$ cat config.mk
export PLATFORM = ihp-sg13g2
export DESIGN_NAME = truth_table_sweeper
export DESIGN_NICKNAME = d
export VERILOG_FILES = /design/src/rtl/tt_sweep_pkg.sv /design/src/rtl/tt_settle_timer.sv /design/src/rtl/truth_table_sweeper.sv
export SDC_FILE = /design/constraint.sdc
export NUM_CORES = 1
export LEC_CHECK = 0
export BUFFER_PORTS_ARGS = -buffer_cell sg13g2_buf_2
export CORE_ASPECT_RATIO = 0.75
export CORE_MARGIN = 20
export CORE_UTILIZATION = 62
export CTS_BUF_LIST = sg13g2_buf_2 sg13g2_buf_4 sg13g2_buf_8
export CTS_CLUSTER_SIZE = 4
export DETAILED_ROUTE_END_ITERATION = 10
export PLACE_DENSITY = 0.87
export SLEW_MARGIN = 20
export SYNTH_ARGS = -nofsm -noshare
export SYNTH_HDL_FRONTEND = slang
export SYNTH_HIERARCHICAL = 1
export SYNTH_SLANG_ARGS = --single-unit
$ cat constraint.sdc
create_clock -name clk -period 2.1 [get_ports clk]
set_input_delay 0.21 -clock clk [delete_from_list [all_inputs] [get_ports clk]]
set_output_delay 0.21 -clock clk [all_outputs]
set_load 0.03 [all_outputs]
$ cat src/rtl/tt_sweep_pkg.sv
// Shared types and constants for the truth-table sweeper and its settle timer.
package tt_sweep_pkg;

    typedef enum logic [1:0] {
        ST_IDLE,
        ST_SETTLE,
        ST_SAMPLE,
        ST_DONE
    } state_t;

    localparam int DEFAULT_N_IN = 4;

    // Wide enough to hold SETTLE_CYCLES-1 for the largest legal setting (15).
    localparam int SETTLE_W = 4;

endpackage

$ cat src/rtl/tt_settle_timer.sv
// Loadable down-counter; expired is high once the count reaches zero.
module tt_settle_timer
    import tt_sweep_pkg::*;
#(
    parameter int W = SETTLE_W
) (
    input  logic         clk,
    input  logic         rst_n,
    input  logic         load,
    input  logic [W-1:0] load_val,
    input  logic         en,
    output logic         expired
);

    logic [W-1:0] count;

    // NOTE: sequential state is updated with non-blocking assignments only, so every
    // register samples the pre-edge values regardless of process ordering.
    always_ff @(posedge clk or negedge rst_n) begin
        if (!rst_n) begin
            count <= '0;
        end else if (load) begin
            count <= load_val;
        end else if (en && (count != '0)) begin
            count <= count - 1'b1;
        end
    end

    assign expired = (count == '0);

endmodule

$ cat src/rtl/truth_table_sweeper.sv
// Sweeps every input vector through two implementations of one boolean function,
// records both truth tables and flags disagreement. Optional TT_SWEEP_MISMATCH_LOG_EN
// adds mismatch count / first index / flag outputs.
module truth_table_sweeper
    import tt_sweep_pkg::*;
#(
    parameter int N_IN          = DEFAULT_N_IN,
    parameter int SETTLE_CYCLES = 1,
    localparam int T            = 2 ** N_IN
) (
    input  logic            clk,
    input  logic            rst_n,
    input  logic            start,
    input  logic            abort,
    output logic [N_IN-1:0] vec_o,
    input  logic            s1_i,
    input  logic            s2_i,
    output logic            busy,
    output logic            done,
    output logic [T-1:0]    table1,
    output logic [T-1:0]    table2,
    output logic            equiv
`ifdef TT_SWEEP_MISMATCH_LOG_EN
    ,
    output logic [N_IN:0]   mismatch_cnt,
    output logic [N_IN-1:0] first_mismatch,
    output logic            has_mismatch
`endif
);

    localparam logic [N_IN-1:0]     LAST_VEC    = {N_IN{1'b1}};
    localparam logic [SETTLE_W-1:0] SETTLE_LOAD = SETTLE_W'(SETTLE_CYCLES - 1);

    state_t state, next_state;
    logic   accept;
    logic   sample;
    logic   finish;
    logic   timer_load;
    logic   timer_en;
    logic   expired;

    tt_settle_timer #(
        .W (SETTLE_W)
    ) u_timer (
        .clk      (clk),
        .rst_n    (rst_n),
        .load     (timer_load),
        .load_val (SETTLE_LOAD),
        .en       (timer_en),
        .expired  (expired)
    );

    always_ff @(posedge clk or negedge rst_n) begin
        if (!rst_n) begin
            state <= ST_IDLE;
        end else begin
            state <= next_state;
        end
    end

    // NOTE: every signal written here gets a default first, so no path leaves one
    // unassigned and no latch is inferred.
    always_comb begin
        next_state = state;
        accept     = 1'b0;
        sample     = 1'b0;
        finish     = 1'b0;
        timer_load = 1'b0;
        timer_en   = 1'b0;
        if (abort) begin
            next_state = ST_IDLE;
        end else begin
            unique case (state)
                ST_IDLE: begin
                    if (start) begin
                        accept     = 1'b1;
                        timer_load = 1'b1;
                        next_state = ST_SETTLE;
                    end
                end
                ST_SETTLE: begin
                    timer_en = 1'b1;
                    if (expired) begin
                        next_state = ST_SAMPLE;
                    end
                end
                ST_SAMPLE: begin
                    sample = 1'b1;
                    if (vec_o == LAST_VEC) begin
                        next_state = ST_DONE;
                    end else begin
                        timer_load = 1'b1;
                        next_state = ST_SETTLE;
                    end
                end
                ST_DONE: begin
                    finish     = 1'b1;
                    next_state = ST_IDLE;
                end
                default: next_state = ST_IDLE;
            endcase
        end
    end

    // Outputs are registered off the control strobes, so done/busy/equiv change one
    // edge after the DONE state is entered.
    always_ff @(posedge clk or negedge rst_n) begin
        if (!rst_n) begin
            vec_o  <= '0;
            busy   <= 1'b0;
            done   <= 1'b0;
            table1 <= '0;
            table2 <= '0;
            equiv  <= 1'b0;
        end else begin
            done <= finish;
            if (abort) begin
                busy  <= 1'b0;
                equiv <= 1'b0;
            end else if (accept) begin
                vec_o  <= '0;
                busy   <= 1'b1;
                table1 <= '0;
                table2 <= '0;
                equiv  <= 1'b0;
            end else begin
                if (sample) begin
                    table1[vec_o] <= s1_i;
                    table2[vec_o] <= s2_i;
                    if (vec_o != LAST_VEC) begin
                        vec_o <= vec_o + 1'b1;
                    end
                end
                if (finish) begin
                    busy  <= 1'b0;
                    equiv <= (table1 == table2);
                end
            end
        end
    end

`ifdef TT_SWEEP_MISMATCH_LOG_EN
    localparam logic [N_IN:0] CNT_MAX = {1'b1, {N_IN{1'b0}}};

    always_ff @(posedge clk or negedge rst_n) begin
        if (!rst_n) begin
            mismatch_cnt   <= '0;
            first_mismatch <= '0;
            has_mismatch   <= 1'b0;
        end else if (accept) begin
            mismatch_cnt   <= '0;
            first_mismatch <= '0;
            has_mismatch   <= 1'b0;
        end else if (sample && (s1_i != s2_i)) begin
            if (mismatch_cnt != CNT_MAX) begin
                mismatch_cnt <= mismatch_cnt + 1'b1;
            end
            if (!has_mismatch) begin
                has_mismatch   <= 1'b1;
                first_mismatch <= vec_o;
            end
        end
    end
`endif

endmodule
==> results by group, run 1 <==
Run status
  • Status: finished, final reports clean

Synth
  • Mapped Cells: between 200 and 250
  • Post-synth top area share: between 50% and 60%
  • Avg Synthesized Cell Area: between 15 and 20 um^2
  • Distinct cells, synth: 30
  • Warnings, synthesis: 4
  • Seq cells post-synth: 45
  • Largest cells by area after synthesis: dfrbpq_1, mux2_1, and2_1
  • Synth Cell Area: 4304 um^2
  • Yosys top cell by area: dfrbpq_1
  • Post-synthesis sequential area ratio: between 50 and 60%

Timing
  • WHS: around 0.13 ns
  • Fin. Hold Viols: 0
  • Fmax: 0.7451 GHz
  • Tmin final: 1.342 ns
  • RSZ-0062 raised after global routing: no
  • Slew HR: between 90% and 100%
  • Period utilization: 63.91%
  • Max-fanout violation count: 0
  • Final slew viol count: 0
  • Setup-failing EPs final: 0
  • Worst-Margin Slew: ~0.24 ns
  • Final setup skew: 0.009013 ns
  • Setup TNS: 0 ns

Drt
  • First-pass detailed-route iteration total: 4
  • Iter 0 DRT Violations: 83
  • Via count: 1773
  • Final WL: 7629 um
  • Post-DRT Antenna Nets: 0
  • Via/cell ratio: 6.093
  • DR WL/cell: 26.22 um
  • DRC violations left: 0

Clock tree
  • CTS buffer count: 9
  • Clock Latency Late Sink: 0.24 ns
  • CTS tree: built
  • Clock root buffer: buf_4
  • CTS max path bufs: 2
  • H-tree depth: 3
  • Clock transition at the registers of the reported paths: about 0.050 ns
  • Cts repair resizes: 0
  • CTS Hold Buffers Added: 0
  • Setup Fix Bufs, Post-CTS: 0
  • Clk sinks: between 40 and 50

Job
  • MaxCap Viol Count: 0

Placement
  • Post-DP HPWL: around 6000 um
  • Port Buffers: 44
  • Final RePlAce weighted congestion: slightly below 0.5
  • Cell Area, Placed: roughly 4700 um^2
  • Placed cell count: between 200 and 300

Setup path
  • CP dominant cell by count: buf_1
  • WP data arrival: 1.46 ns
  • CP startpoint kind: register
  • Crit-path slowest cell: dfrbpq_1
  • Crit path largest cell delay: 0.22 ns
  • Worst Path Required: around 2.2 ns
  • CP max FO: 8
  • Kind of critical path: reg2reg
  • Cells along the critical path: nor2_2 > buf_1 > buf_1 > nand4_1 > mux2_1 > and2_1
  • Critical Path End Type: register

Floorplanning
  • Core ar.: between 6000 and 7000 um^2
  • Die Wd: approximately 140 um
  • Tap Count: 0
  • Initial cell density of the core: between 60% and 70%
  • Io pins: 45
  • Die area: 15280 um^2
  • Rows: 18
  • Die span in y: ~110 um

Power and ir drop
  • Pwr per Cell Area: about 350 nW/um^2
  • Worst IR drop on VDD: 0.002327 V
  • Leak: ~130 nW

Layout
  • Share of cells above drive strength 1: 20.62%
  • Post-Layout Inst Area: approximately 5000 um^2
  • Most frequent cells in the layout: dfrbpq_1, buf_2, and2_1
  • Final cell count without fillers: 291
  • Commonest non-fill, non-tap cell in the layout: dfrbpq_1
  • Area delta synth->final: 12.98%
  • Share of the core filled with cells: about three quarters
  • Final #Nets: 296
  • Inserted Diodes: 0

Hold path
  • Worst Hold Class: in2reg

GRT
  • Overall Global Routing Usage: under 10%
  • Gr ovfl total: 0
  • First-pass GRT wire length: approximately 12000 um
  • Initial antenna violation count: 0
  • Largest net degree at the start of global routing: 9
  • Vias in the first global route: ~1800
-- cells by family after synthesis --
logic type / synth area share, %
simple gates: 21.59
flops: 51.22
mux: 13.91
buf+inv: 4.469
compound gates: 3.245
other cells: 0.1686
xor+xnor: 5.396
-- state kept, by name, summed over array words and instances (netlist names) --
name,cells
busy,1
table1,16
state,2
done,1
table2,16
u_timer/count,4
equiv,1
vec_o,4
-- synthesized netlist by cell type, drive strengths merged --
library cell	instances
nand4	17
dfrbpq	45
nand2	11
nor2	5
buf	13
a21o	1
a22oi	2
a221oi	1
and2	37
inv	3
and3	1
xor2	15
or3	1
o21ai	6
a21oi	4
nor2b	9
nand2b	3
tielo	1
mux2	33
nor3	4
nand3	5
xnor2	1
nor4	4
-- where the power goes --
group	total (mW)	internal (mW)	switching, mW
Sequential	1.24	1.21	0.0290
Combinational	0.133	0.0533	0.0797
Clock	0.350	0.162	0.188
-- worst max-delay path: cells and delay by family, from the launching register on --
kind | cells | cell delay [ns]
flip-flops | 1 | 0.22
multiplexers | 1 | 0.19
buffers and inverters | 2 | 0.35
AND/OR/NAND/NOR | 3 | 0.46
-- final cells by class --
cell class	count	area [um^2]
clock inverter	3	16.33
fill	301	1669
multi-input combinational	160	1900
clock buffer	9	130.6
inverter	3	16.33
sequential	45	2205
timing repair buffer	67	566.1
tie	4	29.03
-- per-layer routing --
layer	global-route usage [%]	up-vias	wire length, um
Metal2	17.72	788	3866
Metal3	12.36	45	3525
Metal5	0	-	24
Metal1	-	936	-
Metal4	0	4	212
-- final timing paths --
kind	from	to	slack (ns)	depth (start not counted)
min in group asynchronous	rst_n	state[0]$_DFFE_PN0P_	0.22	1
setup reg to reg	state[0]$_DFFE_PN0P_	table2[14]$_DFFE_PN0P_	0.76	6
setup / recovery	state[0]$_DFFE_PN0P_	table2[14]$_DFFE_PN0P_	0.76	6
max in group asynchronous	rst_n	table2[12]$_DFFE_PN0P_	1.32	3
hold / removal	abort	state[0]$_DFFE_PN0P_	0.13	2
hold reg to reg	busy$_DFFE_PN0P_	busy$_DFFE_PN0P_	0.30	2
-- stage by stage --
stage / power, mW / setup slack (ns)
5_1_grt: 1.783 / 0.6809
6_report: 1.721 / 0.7578
3_3_place_gp: 1.379 / 0.7801
3_5_place_dp: 1.387 / 0.7296
4_1_cts: 1.727 / 0.7713
2_1_floorplan: 1.342 / 0.9297
Power figures use the tool's default switching activity.
==> run 2, diff against run 1 <==
CORE_UTILIZATION = 57   (was 62)
PLACE_DENSITY = 0.81   (was 0.87)
clock period = 1.37 ns   (was 2.1 ns; I/O delays follow)
==> run 2 against run 1 <==
  * Final area increased by 0.63%
  * Critical path depth decreased by 1
  * Critical path type unchanged
  * Clock skew hardly changed
  * Clock power increased by 57%
  * Sequential power up 53%
==> results by group, run 2 (same netlist as run 1, synthesis figures left out) <==
Run status
  • Status: finished, final reports clean

Floorplanning
  • Tap Count: 0 (unchanged)
  • Io pins: 45 (unchanged)
  • Rows: 19 (+1)
  • Initial cell density of the core: 60.02% (-5.9 points)
  • Die span in y: 115.3 um (+2.8%)
  • Core ar.: 7171 um^2 (+9.8%)
  • Die area: 16170 um^2 (+5.9%)
  • Die Wd: 140.3 um (+3.0%)

Timing
  • Period utilization: 90.20% (+26 points)
  • Fin. Hold Viols: 0 (unchanged)
  • Setup TNS: 0 ns (unchanged)
  • Slew HR: 90.23% (about the same)
  • RSZ-0062 raised after global routing: no
  • Final setup skew: 0.008878 ns (-0.0001347 ns)
  • Worst-Margin Slew: 0.2450 ns (+0.002146 ns)
  • Fmax: 0.8092 GHz (+8.6%)
  • Max-fanout violation count: 0 (unchanged)
  • Final slew viol count: 0 (unchanged)
  • Tmin final: 1.236 ns (-0.1064 ns)
  • Crit path setup slack, layout: 0.1342 ns (-0.6236 ns)
  • Setup-failing EPs final: 0 (unchanged)

Drt
  • Post-DRT Antenna Nets: 0 (unchanged)
  • First-pass detailed-route iteration total: 4 (unchanged)
  • DRC violations left: 0 (unchanged)
  • DR WL/cell: 27.75 um (+5.9%)
  • Final WL: 8132 um (+6.6%)
  • Via/cell ratio: 6.099 (+0.10%)
  • Via count: 1787 (+0.79%)
  • Iter 0 DRT Violations: 62 (-25%)

Placement
  • Pre-CTS setup slack: 0.1917 ns (-0.5380 ns)
  • Post-DP HPWL: 6384 um (+6.3%)
  • Cell Area, Placed: 4746 um^2 (+0.65%)
  • Port Buffers: 44 (unchanged)
  • Final RePlAce weighted congestion: 0.4922 (+0.26%)

GRT
  • Largest net degree at the start of global routing: 9 (unchanged)
  • Initial antenna violation count: 0 (unchanged)
  • First-pass GRT wire length: 12610 um (+4.0%)
  • Vias in the first global route: 1859 (+1.5%)
  • Gr ovfl total: 0 (unchanged)
  • Overall Global Routing Usage: 7.071% (-0.30 points)

Setup path
  • Crit-path slowest cell: nand4_1
  • Buf/Inv on CP: 1 (-1)
  • Critical Path End Type: register
  • CP startpoint kind: register
  • Worst Path Required: 1.49 ns (-0.73 ns)
  • Cells along the critical path: nor2_2 > buf_1 > nand4_1 > mux2_1 > and2_1
  • Worst r2r src: state[0]$_DFFE_PN0P_
  • Kind of critical path: reg2reg
  • CP max FO: 8 (unchanged)
  • Critical path's top delay family: simple AND/OR/NAND/NOR gates
  • Reg2Reg Setup Slack: 0.13 ns (-0.62 ns)
  • WP data arrival: 1.36 ns (-0.10 ns)
  • Worst R2R End: table2[6]$_DFFE_PN0P_
  • Reg2reg path depth: 5 (-1)
  • Crit path largest cell delay: 0.25 ns (+0.03 ns)

Layout
  • Most frequent cells in the layout: dfrbpq_1, buf_2, and2_1
  • Share of cells above drive strength 1: 20.82% (+0.20 points)
  • Inserted Diodes: 0 (unchanged)
  • Commonest non-fill, non-tap cell in the layout: dfrbpq_1
  • Post-Layout Inst Area: 4893 um^2 (+0.63%)
  • Final #Nets: 298 (+0.68%)
  • Share of the core filled with cells: 68.24% (-6.2 points)
  • Top flop regs: table1 x16, table2 x16
  • Area delta synth->final: 13.70%
  • Fillers: 355 (+18%)

Clock tree
  • Clock root buffer: buf_4
  • H-tree depth: 3 (unchanged)
  • Cts repair resizes: 0 (unchanged)
  • Clock Latency Late Sink: 0.24 ns (about the same)
  • CTS tree: built
  • Clk sinks: 45 (unchanged)
  • CTS buffer count: 9 (unchanged)
  • CTS max path bufs: 2 (unchanged)
  • Clock transition at the registers of the reported paths: 0.05 ns (about the same)
  • CTS Hold Buffers Added: 0 (unchanged)
  • Setup Fix Bufs, Post-CTS: 0 (unchanged)

Hold path
  • Hold Path Origin: abort
  • Hold Path Depth: 2 (unchanged)
  • Worst Hold Class: in2reg
  • Hold endpoint: state[0]$_DFFE_PN0P_

Power and ir drop
  • Worst IR drop on VDD: 0.005397 V (+130%)
  • Total Power: 2.659 mW (+55%)
  • Leak: 167.3 nW (+27%)
  • Pwr per Cell Area: 543.4 nW/um^2 (+54%)

Job
  • MaxCap Viol Count: 0 (unchanged)
## run 2: changes by cell type in the layout (fill, tap and decap cells not counted)
cell / delta
buf_1: +1
buf_8: +1
## run 2: cell type report
cell class | count | area [um^2] | area share, %
clock buffers | 9 | 130.6 | 2.670
clock inverters | 3 | 16.33 | 0.3337
inverters | 3 | 16.33 | 0.3337
multi-input cells | 160 | 1900 | 38.82
flip-flops and latches | 45 | 2205 | 45.05
tie cells | 4 | 29.03 | 0.5933
repair buffers | 69 | 596.9 | 12.20
## run 2: worst register-to-register path, stage delays in order, from the launching register on
cell	delay, ns
dfrbpq_1	0.23
nor2_2	0.17
buf_1	0.17
nand4_1	0.25
mux2_1	0.20
and2_1	0.09
## run 2: routing by layer
| layer | vias up | global-route usage, % | wire [um] |
|---|---|---|---|
| Metal3 | 32 | 12.00 | 3723 |
| Metal5 | - | 0 | 24 |
| Metal1 | 947 | - | - |
| Metal4 | 2 | 0 | 140 |
| Metal2 | 806 | 16.79 | 4243 |
## run 2: worst max-delay path by stage
stage	slack, ns	depth (start not counted)	from	endpoint
2_1_floorplan	0.20	9	state[0]$_DFFE_PN0P_	u_timer/count[2]$_DFFE_PN0P_
3_3_place_gp	0.21	5	state[0]$_DFFE_PN0P_	table1[15]$_DFFE_PN0P_
3_5_place_dp	0.19	5	state[0]$_DFFE_PN0P_	table2[6]$_DFFE_PN0P_
4_1_cts	0.16	5	state[0]$_DFFE_PN0P_	table2[6]$_DFFE_PN0P_
5_1_grt	0.08	5	state[0]$_DFFE_PN0P_	table2[6]$_DFFE_PN0P_
6_report	0.13	5	state[0]$_DFFE_PN0P_	table2[6]$_DFFE_PN0P_
## run 2: report_power, final
part           internal, mW  total, mW  switching [mW]
Combinational        0.0859      0.210           0.124
Clock                 0.248      0.551           0.303
Sequential             1.85       1.90          0.0459
Total                  2.19       2.66           0.472
## run 2: through the flow
step	cells	hold slack (ns)
floorplan	225	0.1957
global placement	281	0.2784
detailed placement	281	0.2916
CTS	293	0.04618
global route	293	0.03671
finish	293	0.05268
==> run 3, diff against run 2 <==
CORE_ASPECT_RATIO = default   (was 0.75)
CORE_UTILIZATION = 45   (was 57)
CTS_CLUSTER_DIAMETER = 50   (was default)
PLACE_DENSITY = 0.65   (was 0.81)
==> run 3 against run 2 <==
  * Setup slack better by 0.090 ns
  * Register-to-register slack better by 0.09 ns
  * Global-route usage is 1.2 points lower
==> results by group, run 3 (same netlist as run 1, synthesis figures left out) <==
Timing
  • Setup TNS: 0 ns (unchanged)
  • Fin. Hold Viols: 0 (unchanged)
  • Fmax: 0.8729 GHz (+7.9%)
  • Final setup skew: 0.003401 ns (-0.005477 ns)
  • RSZ-0062 raised after global routing: no
  • Period utilization: 83.62% (-6.6 points)
  • Max-fanout violation count: 0 (unchanged)
  • Final slew viol count: 0 (unchanged)
  • Worst-Margin Slew: 0.2482 ns (+0.003174 ns)
  • Tmin final: 1.146 ns (-0.09021 ns)
  • Slew HR: 90.10% (-0.13 points)
  • Setup-failing EPs final: 0 (unchanged)

GRT
  • Gr ovfl total: 0 (unchanged)
  • First-pass GRT wire length: 12270 um (-2.7%)
  • Largest net degree at the start of global routing: 9 (unchanged)
  • Vias in the first global route: 1853 (-0.32%)
  • Initial antenna violation count: 0 (unchanged)
  • Overall Global Routing Usage: 5.840% (-1.2 points)

Power and ir drop
  • Pwr per Cell Area: 540.9 nW/um^2 (-0.47%)
  • Worst IR drop on VDD: 0.003164 V (-41%)
  • Leak: 293.4 nW (+75%)
  • Total Power: 2.636 mW (-0.88%)

Floorplanning
  • Die area: 18990 um^2 (+17%)
  • Die span in y: 137.8 um (+20%)
  • Tap Count: 0 (unchanged)
  • Initial cell density of the core: 46.74% (-13 points)
  • Io pins: 45 (unchanged)
  • Rows: 25 (+6)
  • Core ar.: 9208 um^2 (+28%)
  • Die Wd: 137.8 um (-1.8%)

Clock tree
  • Setup Fix Bufs, Post-CTS: 0 (unchanged)
  • Cts repair resizes: 0 (unchanged)
  • Clk sinks: 45 (unchanged)
  • CTS Hold Buffers Added: 0 (unchanged)
  • H-tree depth: 3 (unchanged)
  • CTS max path bufs: 2 (unchanged)
  • Clock Latency Late Sink: 0.23 ns (about the same)
  • CTS tree: built
  • Clock transition at the registers of the reported paths: 0.05 ns (about the same)
  • Clock root buffer: buf_4
  • CTS buffer count: 9 (unchanged)

Layout
  • Final #Nets: 297 (-0.34%)
  • Area delta synth->final: 13.24%
  • Most frequent cells in the layout: buf_2, dfrbpq_1, and2_1
  • Share of cells above drive strength 1: 21.23% (+0.41 points)
  • Commonest non-fill, non-tap cell in the layout: buf_2
  • Top flop regs: table1 x16, table2 x16
  • Inserted Diodes: 0 (unchanged)

Placement
  • Port Buffers: 44 (unchanged)
  • Final RePlAce weighted congestion: 0.5265 (+7.0%)
  • Post-DP HPWL: 6085 um (-4.7%)

Drt
  • Via count: 1735 (-2.9%)
  • DRC violations left: 0 (unchanged)
  • DR WL/cell: 26.55 um (-4.3%)
  • Post-DRT Antenna Nets: 0 (unchanged)
  • Final WL: 7754 um (-4.6%)
  • Top Layer Used: Metal4
  • First-pass detailed-route iteration total: 4 (unchanged)
  • Iter 0 DRT Violations: 112 (+81%)
  • WL Metal4: 112 um (-20%)
  • Via/cell ratio: 5.942 (-2.6%)
  • Metal3 Routed Length: 3581 um (-3.8%)
  • WL Metal2: 4060 um (-4.3%)

Setup path
  • WP data arrival: 1.26 ns (-0.10 ns)
  • Crit-path slowest cell: nand4_1
  • Critical path's top delay family: simple AND/OR/NAND/NOR gates
  • Kind of critical path: reg2reg
  • Worst Path Required: 1.48 ns (about the same)
  • Cells along the critical path: nor2_2 > buf_1 > nand4_1 > mux2_1 > and2_1
  • CP max FO: 8 (unchanged)
  • Critical Path End Type: register
  • Crit path largest cell delay: 0.24 ns (about the same)
  • Buf/Inv on CP: 1 (unchanged)
  • CP startpoint kind: register

Job
  • MaxCap Viol Count: 0 (unchanged)

Run status
  • Status: finished, final reports clean

Hold path
  • Worst Hold Class: in2reg
## run 3: power breakdown
part	internal [mW]	switching (mW)	total, mW
Combinational	0.0832	0.120	0.203
Clock	0.248	0.285	0.534
Sequential	1.85	0.0457	1.90
Total	2.18	0.451	2.64
## run 3: final timing paths
check                                          start  cells past startpoint  slack (ns)                      to
worst max register to register  state[0]$_DFFE_PN0P_                      5        0.22   table2[8]$_DFFE_PN0P_
max in group asynchronous                      rst_n                      3        0.84  table1[15]$_DFFE_PN0P_
min in group asynchronous                      rst_n                      1        0.16   table2[9]$_DFFE_PN0P_
worst min-delay path                           abort                      2        0.06    state[0]$_DFFE_PN0P_
worst max-delay path            state[0]$_DFFE_PN0P_                      5        0.22   table2[8]$_DFFE_PN0P_
worst min register to register      busy$_DFFE_PN0P_                      2        0.30        busy$_DFFE_PN0P_
## run 3: through the flow
stage | instance area [um^2] | utilization [%] | instances | hold slack [ns] | worst slack, ns
floorplan | 4326 | - | 225 | 0.1957 | 0.1997
global placement | 4727 | 51.33 | 280 | 0.2929 | 0.2743
finish | 4873 | 52.93 | 292 | 0.05798 | 0.2244
CTS | 4873 | 52.93 | 292 | 0.05090 | 0.2228
detailed placement | 4727 | 51.33 | 280 | 0.2955 | 0.2510
global route | 4873 | 52.93 | 292 | 0.03906 | 0.1115
## run 3: area by class of cell
| type | instances | area [um^2] |
|---|---|---|
| clock buffers | 9 | 130.6 |
| clock inverters | 3 | 16.33 |
| fillers | 524 | 4335 |
| inverters | 3 | 16.33 |
| multi-input cells | 160 | 1900 |
| flip-flops and latches | 45 | 2205 |
| tie cells | 4 | 29.03 |
| repair buffers | 68 | 577.0 |
## run 3: metal layers
| metal | GRT usage [%] | vias to the layer above |
|---|---|---|
| Metal1 | - | 942 |
| Metal2 | 14.17 | 780 |
| Metal3 | 9.701 | 13 |
| Metal4 | 0 | 0 |
| Metal5 | 0 | - |
